[config.mk]
export PLATFORM = ihp-sg13g2
export DESIGN_NAME = matrix_scanner_flat
export DESIGN_NICKNAME = d
export VERILOG_FILES = /design/src/rtl/matrix_scanner_if.sv /design/src/rtl/matrix_scanner.sv /design/src/flat_wrapper.sv
export SDC_FILE = /design/constraint.sdc
export NUM_CORES = 1
export LEC_CHECK = 0
export ABC_CLOCK_PERIOD_IN_PS = 3300
export BUFFER_PORTS_ARGS = -buffer_cell sg13g2_buf_2
export CAP_MARGIN = 20
export CORE_MARGIN = 24
export CORE_UTILIZATION = 40
export CTS_CLUSTER_SIZE = 7
export DETAILED_ROUTE_END_ITERATION = 10
export SYNTH_ARGS = -nofsm -noshare
export SYNTH_HDL_FRONTEND = slang
export SYNTH_SLANG_ARGS = --single-unit
[constraint.sdc]
create_clock -name clock -period 3.3 [get_ports clock]
set_input_delay 0.165 -clock clock [delete_from_list [all_inputs] [get_ports clock]]
set_output_delay 0.165 -clock clock [all_outputs]
set_load 0.05 [all_outputs]
[src/rtl/matrix_scanner_if.sv]
// Grid inputs and LED matrix drive outputs of the bicolour matrix scanner.
// MATRIX_SCANNER_BRIGHTNESS_EN adds the 3-bit brightness input.
interface matrix_scanner_if;
    logic [7:0][7:0] green_grid;
    logic [7:0][7:0] blue_grid;
    logic [7:0]      row_anode;
    logic [7:0]      green_cathode;
    logic [7:0]      blue_cathode;
    logic            frame_start;
`ifdef MATRIX_SCANNER_BRIGHTNESS_EN
    logic [2:0]      brightness;

    modport master (output green_grid, blue_grid, brightness,
                    input  row_anode, green_cathode, blue_cathode, frame_start);
    modport slave  (input  green_grid, blue_grid, brightness,
                    output row_anode, green_cathode, blue_cathode, frame_start);
`else
    modport master (output green_grid, blue_grid,
                    input  row_anode, green_cathode, blue_cathode, frame_start);
    modport slave  (input  green_grid, blue_grid,
                    output row_anode, green_cathode, blue_cathode, frame_start);
`endif
endinterface

[src/rtl/matrix_scanner.sv]
// Row-multiplexed bicolour 8x8 LED matrix scanner with per-frame grid latch and inter-row blanking.
// Optional MATRIX_SCANNER_BRIGHTNESS_EN: per-frame brightness trims the lit part of each dwell.
module matrix_scanner #(
    parameter int DWELL_CYCLES = 12500,
    parameter int BLANK_CYCLES = 16
) (
    input logic             clock,
    input logic             rst,
    matrix_scanner_if.slave scan
);
    localparam int MAX_CYC = (DWELL_CYCLES > BLANK_CYCLES) ? DWELL_CYCLES : BLANK_CYCLES;
    localparam int CW      = $clog2(MAX_CYC);
    localparam logic [CW-1:0] DWELL_LAST = CW'(DWELL_CYCLES - 1);
    localparam logic [CW-1:0] BLANK_LAST = CW'(BLANK_CYCLES - 1);

    typedef enum logic {BLANK, DRIVE} state_t;

    state_t          state, state_nxt;
    logic [CW-1:0]   cnt, cnt_nxt;
    logic [2:0]      row, row_nxt;
    logic            latch;
    logic [7:0][7:0] green_sh, blue_sh;
    logic [7:0]      anode_nxt, green_nxt, blue_nxt;

`ifdef MATRIX_SCANNER_BRIGHTNESS_EN
    logic [2:0] bright_q, bright_nxt;

    // Cathodes are lit only for the first max(1, (b+1)*DWELL/8) cycles of the dwell.
    function automatic logic lit_cycle(input logic [CW-1:0] k, input logic [2:0] b);
        int on;
        on = ((int'(b) + 1) * DWELL_CYCLES) / 8;
        if (on < 1) on = 1;
        return int'(k) < on;
    endfunction
`endif

    always_comb begin
        state_nxt = state;
        cnt_nxt   = cnt + 1'b1;
        row_nxt   = row;
        latch     = 1'b0;
        case (state)
            BLANK: if (cnt == BLANK_LAST) begin
                state_nxt = DRIVE;
                cnt_nxt   = '0;
                latch     = (row == 3'd0);
            end
            DRIVE: if (cnt == DWELL_LAST) begin
                state_nxt = BLANK;
                cnt_nxt   = '0;
                row_nxt   = row + 3'd1;
            end
            default: state_nxt = BLANK;
        endcase

`ifdef MATRIX_SCANNER_BRIGHTNESS_EN
        bright_nxt = latch ? scan.brightness : bright_q;
`endif
        // Output values are computed for the next cycle so every output is a flop.
        anode_nxt = 8'h00;
        green_nxt = 8'hFF;
        blue_nxt  = 8'hFF;
        if (state_nxt == DRIVE) begin
            anode_nxt = 8'h01 << row_nxt;
            green_nxt = latch ? scan.green_grid[row_nxt] : green_sh[row_nxt];
            blue_nxt  = latch ? scan.blue_grid[row_nxt]  : blue_sh[row_nxt];
`ifdef MATRIX_SCANNER_BRIGHTNESS_EN
            if (!lit_cycle(cnt_nxt, bright_nxt)) begin
                green_nxt = 8'hFF;
                blue_nxt  = 8'hFF;
            end
`endif
        end
    end

    always_ff @(posedge clock or posedge rst) begin
        if (rst) begin
            state <= BLANK;
            cnt   <= '0;
            row   <= 3'd0;
        end else begin
            state <= state_nxt;
            cnt   <= cnt_nxt;
            row   <= row_nxt;
        end
    end

    always_ff @(posedge clock or posedge rst) begin
        if (rst) begin
            green_sh <= '1;
            blue_sh  <= '1;
        end else if (latch) begin
            green_sh <= scan.green_grid;
            blue_sh  <= scan.blue_grid;
        end
    end

`ifdef MATRIX_SCANNER_BRIGHTNESS_EN
    always_ff @(posedge clock or posedge rst) begin
        if (rst) bright_q <= 3'd7;
        else     bright_q <= bright_nxt;
    end
`endif

    always_ff @(posedge clock or posedge rst) begin
        if (rst) begin
            scan.row_anode     <= 8'h00;
            scan.green_cathode <= 8'hFF;
            scan.blue_cathode  <= 8'hFF;
            scan.frame_start   <= 1'b0;
        end else begin
            scan.row_anode     <= anode_nxt;
            scan.green_cathode <= green_nxt;
            scan.blue_cathode  <= blue_nxt;
            scan.frame_start   <= latch;
        end
    end
endmodule

[src/flat_wrapper.sv]
// flat-port wrapper written by rule: the top's interface ports become plain ports
module matrix_scanner_flat 
#(
    parameter int DWELL_CYCLES = 12500,
    parameter int BLANK_CYCLES = 16
)
  (clock, rst, scan_green_grid, scan_blue_grid, scan_row_anode, scan_green_cathode, scan_blue_cathode, scan_frame_start);
  matrix_scanner_if scan_i ();
  input logic clock;
  input logic rst;
  input wire logic [$bits(scan_i.green_grid)-1:0] scan_green_grid;
  input wire logic [$bits(scan_i.blue_grid)-1:0] scan_blue_grid;
  output wire logic [$bits(scan_i.row_anode)-1:0] scan_row_anode;
  output wire logic [$bits(scan_i.green_cathode)-1:0] scan_green_cathode;
  output wire logic [$bits(scan_i.blue_cathode)-1:0] scan_blue_cathode;
  output wire logic [$bits(scan_i.frame_start)-1:0] scan_frame_start;
  assign scan_i.green_grid = scan_green_grid;
  assign scan_i.blue_grid = scan_blue_grid;
  assign scan_row_anode = scan_i.row_anode;
  assign scan_green_cathode = scan_i.green_cathode;
  assign scan_blue_cathode = scan_i.blue_cathode;
  assign scan_frame_start = scan_i.frame_start;
  matrix_scanner #(.DWELL_CYCLES(DWELL_CYCLES), .BLANK_CYCLES(BLANK_CYCLES)) u_core (.clock(clock), .rst(rst), .scan(scan_i));
endmodule
==> flow_summary.json, run 1 <==
{
  "status": "complete, but fails checks",
  "violated_checks": "fanout limit",
  "num-nets-final": 1363,
  "synth-compound-area-share_pct": 17.7,
  "skew_ns": 0.0107,
  "number_of_diodes": 0,
  "clk_pin_slew_worst_paths_ns": 0.03,
  "clock_sink_count": 171,
  "worstPathMaxFanout": 8,
  "syn_avg_cell_area_um2": 17.1,
  "crit_type": "reg2reg",
  "first_pass_grt_wire_length_um": 55300,
  "drt_iter0_markers": 476,
  "mappedNetlistArea_mm2": 0.0147,
  "placed_standard_cell_area_mm2": 0.0163,
  "netlist-cell-type-count": 31,
  "worstSkewPairLatency_ns": 0.38,
  "gr-usage-all-layers_pct": 8.36,
  "number_of_global_route_vias_before_repair": 7842,
  "synth_simple_gate_area_share_pct": 14.6,
  "static-leakage-power_nw": 1170,
  "cts_made_buffers": 49,
  "grt_setup_unrepaired": "false",
  "final_max_slew_viol_count": 0,
  "drv_fanout": 1,
  "worst_ir_drop_vdd_v": 0.00626,
  "layout.area.seq_mm2": 0.00838,
  "required_ns": 3.52,
  "ys_top_cells_by_area": "dfrbpq_1 57%, a21oi_1 8.6%, nor2_1 6.9%, o21ai_1 4.9%, mux2_1 3.7%",
  "cts_tree": "done",
  "wirelength_metal2_um": 19700,
  "final_area_mm2": 0.0200,
  "fp.dieW_um": 240,
  "antenna_violations_before_repair": 0,
  "netlist.area_leader.share_pct": 56.8,
  "arrival_time_reported_for_the_critical_path_endpoint_ns": 2.53,
  "top_post_synthesis_cells_by_count": "171 x dfrbpq_1, 140 x a21oi_1, 140 x nor2_1, 79 x o21ai_1",
  "detailroute.via_count": 7464,
  "i_o_buffers": 154,
  "worst_hold_slack_ns": 0.184,
  "worst_setup_path_end_kind": "register",
  "largest_family_of_logic_cells_by_synthesized_area": "compound AO/OA/AOI/OAI gates",
  "htree_levels": 5,
  "metal3_wirelength_um": 15200,
  "slew_of_the_pin_with_the_lowest_slew_margin_ns": 0.547,
  "area_delta_synth_final_pct": 35.4,
  "ctsHoldBuffers": 128,
  "drt_first_pass_iters": 4,
  "synth_top_area_cell": "dfrbpq_1",
  "synth.mux.area_fraction_pct": 3.69,
  "totalPowerFinal_mw": 5.28,
  "post_route_cells_drive_above_1_share_pct": 16.9,
  "drt.antenna.violating_nets": 0,
  "register_bit_count_reported_by_yosys": 171,
  "final_worst_path_cycle_share_pct": 70.2,
  "number_of_fill_cells_in_the_layout": 1953,
  "drt-wirelength-per-cell_um": 29.2,
  "post-route-min-period_ns": 2.32,
  "synth.yosys.seq_area_share_pct": 56.8,
  "die_area_mm2": 0.0576,
  "maxCapViolCount": 0,
  "drt-vias-per-instance": 6.01,
  "grt_max_degree": 17,
  "yosys_warnings": 1,
  "routed_wl_um": 36300,
  "hpwl_um": 27700,
  "detail_route.drc_violations": 0,
  "critPathLaunchType": "register",
  "dominantRegCellSynth": "dfrbpq_1",
  "synth_most_common_cell": "dfrbpq_1",
  "hp-class": "in2async",
  "cts_root_buffer": "buf_8",
  "cts.path.max_buffers": 3,
  "tap-cell-count": 0,
  "timing.final.setup_violations": 0,
  "power.density_mw_per_mm2": 264,
  "max_freq_mhz": 432,
  "hold_viol_final": 0,
  "core_area_mm2": 0.0362,
  "starting_density_of_the_core_pct": 40.7,
  "netlist_instances": 864,
  "cts_resized": 0,
  "multiInputGateArea_mm2": 0.00552,
  "setup_tns_ns": 0,
  "timing.slew.headroom_pct": 78.2,
  "std_cell_rows": 50,
  "die_height_um": 240,
  "placer_s_final_routability_congestion_estimate": 0.537,
  "io_pins": 155,
  "synth-xor-area-share_pct": 1.48,
  "cts_setup_buffers": 0,
  "synthesis.nets": 994,
  "globalRoute.totalOverflow": 0,
  "metal4WireLength_um": 1270
}
[final cells by class]
| class | instances | share of cell area [%] |
|---|---|---|
| repair buffers | 387 | 21.3 |
| flip-flops and latches | 171 | 42.0 |
| clock inverters | 11 | 0.300 |
| inverters | 46 | 1.25 |
| multi-input cells | 578 | 27.6 |
| clock buffers | 49 | 7.54 |
[state kept, by name, indices dropped and copies added (netlist names)]
name,count
u_core.scan.green_cathode,8
u_core.cnt,14
u_core.scan.row_anode,8
u_core.blue_sh,64
u_core.scan.blue_cathode,8
u_core.state,1
u_core.scan.frame_start,1
u_core.row,3
u_core.green_sh,64
[worst max-delay path, stage by stage (launching register included)]
cell and delay, ns:
dfrbpq_1 0.21, nor4_2 0.17, nand4_1 0.38, nor2_1 0.26, xnor2_1 0.38, buf_1 0.29, buf_1 0.15, mux2_1 0.17
a221oi_1 0.14
[worst paths after layout]
check	startpoint	slack [ns]	to	cells past startpoint
max	u_core.cnt[3]	0.98	u_core.scan.green_cathode[1]	8
min	rst	0.18	u_core.blue_sh[0]	2
max reg2reg	u_core.cnt[3]	0.98	u_core.scan.green_cathode[1]	8
min reg2reg	u_core.blue_sh[7]	0.28	u_core.blue_sh[7]	2
max in group asynchronous	rst	2.16	u_core.scan.row_anode[6]	6
min in group clock	scan_blue_grid[36]	0.28	u_core.blue_sh[36]	3
[routing by layer]
layer	global-route usage, %	vias up	share of wire, %
Metal1	-	3850	-
Metal3	12.8	142	42
Metal5	0	-	0.069
Metal2	21.1	3470	54
Metal4	0.406	2	3.5
[logic make-up after synthesis]
group / count (synthesis)
compound gates: 269
xor+xnor: 15
buf+inv: 115
flops: 171
mux: 30
simple gates: 264
[where the power goes]
group / internal (mW) / switching (mW)
combinational: 0.171 / 0.119
sequential: 2.82 / 0.0312
clock: 1.45 / 0.685
total: 4.44 / 0.835
[through the flow]
stage | utilization (%) | instances | setup slack [ns]
6_report | 55.1 | 1242 | 0.985
5_1_grt | 55.1 | 1242 | 0.817
4_1_cts | 55.1 | 1242 | 0.976
3_5_place_dp | 45.0 | 1054 | 0.998
3_3_place_gp | 45.0 | 1054 | 1.16
2_1_floorplan | - | 864 | 0.0206
[placed cells by master, fill, tap and decap left out]
cell / n
nand3_1: 18
nor3_1: 8
nor4_1: 4
o21ai_1: 79
dlygate4sd3_1: 128
and4_1: 3
a221oi_1: 16
nand2_2: 2
buf_8: 33
nor2_1: 140
nand2b_1: 10
and2_1: 9
buf_16: 16
nor2b_2: 1
xnor2_1: 10
xor2_1: 5
a21oi_1: 140
nor2_2: 1
nand4_1: 9
mux2_1: 30
nor4_2: 1
buf_1: 104
a21o_1: 10
nand3b_1: 1
and3_1: 5
a22oi_1: 24
nor2b_1: 5
buf_2: 155
nor3_2: 1
inv_1: 57
dfrbpq_1: 171
nand2_1: 46
(Power assumes the default switching activity.)
==> inputs of run 2 (changes only) <==
Settings changed: ABC_CLOCK_PERIOD_IN_PS 3300 to 2400.
Clock period 3.3 ns to 2.4 ns, I/O delays scaled along.
==> run 2 against run 1 <==
  * The run still ends with fanout limit unresolved
  * Utilization grew 0.49 points
  * Die area stayed put
  * Worst setup slack lost 0.65 ns
  * Clock power up 38%
  * First-iteration DRC count rose by 10%
  * Global-route usage rose by 0.23 points
  * Via count up 2.9%
  * Critical path type unchanged
==> flow_summary.json, run 2 (synthesis gave the netlist of run 1 again) <==
{
  "starting_density_of_the_core_pct": 40.7,
  "hp-class": "in2async",
  "arrival_time_reported_for_the_critical_path_endpoint_ns": 2.31,
  "skew_ns": 0.00481,
  "r2r_setup_slack_ns": 0.33,
  "core_area_mm2": 0.0362,
  "detailroute.via_count": 7677,
  "detail_route.drc_violations": 0,
  "layout_common_cells": "171 x dfrbpq_1, 158 x buf_2, 140 x nor2_1, 140 x a21oi_1, 128 x dlygate4sd3_1",
  "power.sequential.fraction_pct": 54.0,
  "worst_ir_drop_vdd_v": 0.00350,
  "drv_fanout": 1,
  "cts_tree": "done",
  "violated_checks": "fanout limit",
  "timing.final.setup_violations": 0,
  "crit_type": "reg2reg",
  "wirelength_metal2_um": 20100,
  "metal4WireLength_um": 1370,
  "drt.antenna.violating_nets": 0,
  "worst_hold_slack_ns": 0.0570,
  "critPathLaunchType": "register",
  "clk_pin_slew_worst_paths_ns": 0.03,
  "fp.dieW_um": 240,
  "r2r.worst_path.cells": 8,
  "drt_first_pass_iters": 5,
  "placer_s_final_routability_congestion_estimate": 0.544,
  "globalRoute.totalOverflow": 0,
  "i_o_buffers": 154,
  "setup_tns_ns": 0,
  "internal_power_mw": 6.11,
  "num-nets-final": 1381,
  "worst_setup_path_endpoint": "u_core.scan.green_cathode[6]",
  "worstReg2RegStart": "u_core.cnt[0]",
  "power_switching_mw": 1.16,
  "power_frac_clock_pct": 40.4,
  "cts_made_buffers": 49,
  "r2r_end": "u_core.scan.green_cathode[6]",
  "tap-cell-count": 0,
  "metal3_wirelength_um": 15900,
  "worstPathMaxFanout": 8,
  "maxCapViolCount": 0,
  "final_worst_path_cycle_share_pct": 86.1,
  "final_max_slew_viol_count": 0,
  "timing.slew.headroom_pct": 75.5,
  "htree_levels": 5,
  "number_of_fill_cells_in_the_layout": 1948,
  "switching_share_pct": 16.0,
  "drt-wirelength-per-cell_um": 29.7,
  "std_cell_rows": 50,
  "cts_root_buffer": "buf_8",
  "worstSkewPairLatency_ns": 0.37,
  "antenna_violations_before_repair": 0,
  "hpwl_um": 28300,
  "static-leakage-power_nw": 1160,
  "clock_sink_count": 171,
  "slew_of_the_pin_with_the_lowest_slew_margin_ns": 0.613,
  "drt_iter0_markers": 524,
  "reg_top3": "u_core.blue_sh x64, u_core.green_sh x64, u_core.cnt x14",
  "die_height_um": 240,
  "cts.path.max_buffers": 3,
  "max_freq_mhz": 484,
  "cp-startpoint": "u_core.cnt[0]",
  "mostFrequentLayoutCell": "dfrbpq_1",
  "gr-usage-all-layers_pct": 8.59,
  "die_area_mm2": 0.0576,
  "status": "complete, but fails checks",
  "post_route_cells_drive_above_1_share_pct": 17.2,
  "number_of_diodes": 0,
  "required_ns": 2.64,
  "post-route-min-period_ns": 2.07,
  "worst_setup_path_end_kind": "register",
  "power.density_mw_per_mm2": 361,
  "area_delta_synth_final_pct": 36.6,
  "power.share.combinational_pct": 5.6,
  "hold_viol_final": 0,
  "number_of_global_route_vias_before_repair": 7841,
  "routed_wl_um": 37400,
  "first_pass_grt_wire_length_um": 56400,
  "io_pins": 155,
  "grt_max_degree": 17,
  "drt-vias-per-instance": 6.09,
  "grt_setup_unrepaired": "false"
}
## run 2: changes by cell type in the layout (fill, tap and decap cells not counted)
cell / before / now
buf_8: 33 / 35
buf_4: 0 / 1
buf_1: 104 / 116
buf_2: 155 / 158
inv_1: 57 / 56
inv_2: 0 / 1
## run 2: repair_timing
item | 4_1_cts | 5_1_grt
hold buffers | 128 | 0
setup buffers | 0 | 0
setup endpoints to repair | 0 | 0
resized for setup | 0 | 0
hold endpoints to repair | 142 | 0
## run 2: per-stage QoR
stage               setup slack [ns]  instance area (um^2)  utilization, %  total power, mW  std cells
floorplan                      0.593                 14700               -             4.09        864
global placement               0.418                 16500            45.5             4.23       1072
detailed placement             0.346                 16500            45.5             4.23       1072
CTS                            0.324                 20100            55.6             7.29       1260
global route                   0.188                 20100            55.6             7.47       1260
finish                         0.332                 20100            55.6             7.27       1260
## run 2: how the worst min path moves through the flow
stage / end / cells past startpoint
after global routing: u_core.blue_sh[37] / 2
after detailed placement: u_core.green_sh[35] / 2
after floorplan: u_core.blue_sh[18] / 1
final: u_core.blue_sh[37] / 2
after global placement: u_core.blue_sh[48] / 2
after CTS: u_core.blue_sh[37] / 2
## run 2: power by group through the flow
stage                     combinational [mW]  clock, mW  sequential (mW)
final                                  0.405       2.94             3.93
after global routing                   0.441       3.09             3.94
after CTS                              0.403       2.95             3.93
after detailed placement               0.272          0             3.96
after global placement                 0.269          0             3.96
after floorplan                        0.138          0             3.95
## run 2: final cells by class
cell class                 count  area, um^2  share of cell area [%]
multi-input combinational    578        5520                    27.4
sequential                   171        8380                    41.6
clock inverter                11        59.9                   0.297
clock buffer                  49        1500                    7.47
timing repair buffer         405        4430                    22.0
inverter                      46         252                    1.25
## run 2: routing by layer
layer   global-route usage, %  share of wire, %  up-vias
Metal5                      0                 0        -
Metal4                  0.248               3.7        0
Metal3                   12.9                42      197
Metal2                   22.2                54     3597
Metal1                      -                 -     3883
## run 2: worst max-delay path, stage by stage, from the launching register on
cell and delay [ns]:
dfrbpq_1 0.22, and2_1 0.20, nand4_1 0.23, nor2_1 0.16, xnor2_1 0.49, buf_4 0.27
mux2_1 0.17, o21ai_1 0.09, a221oi_1 0.10
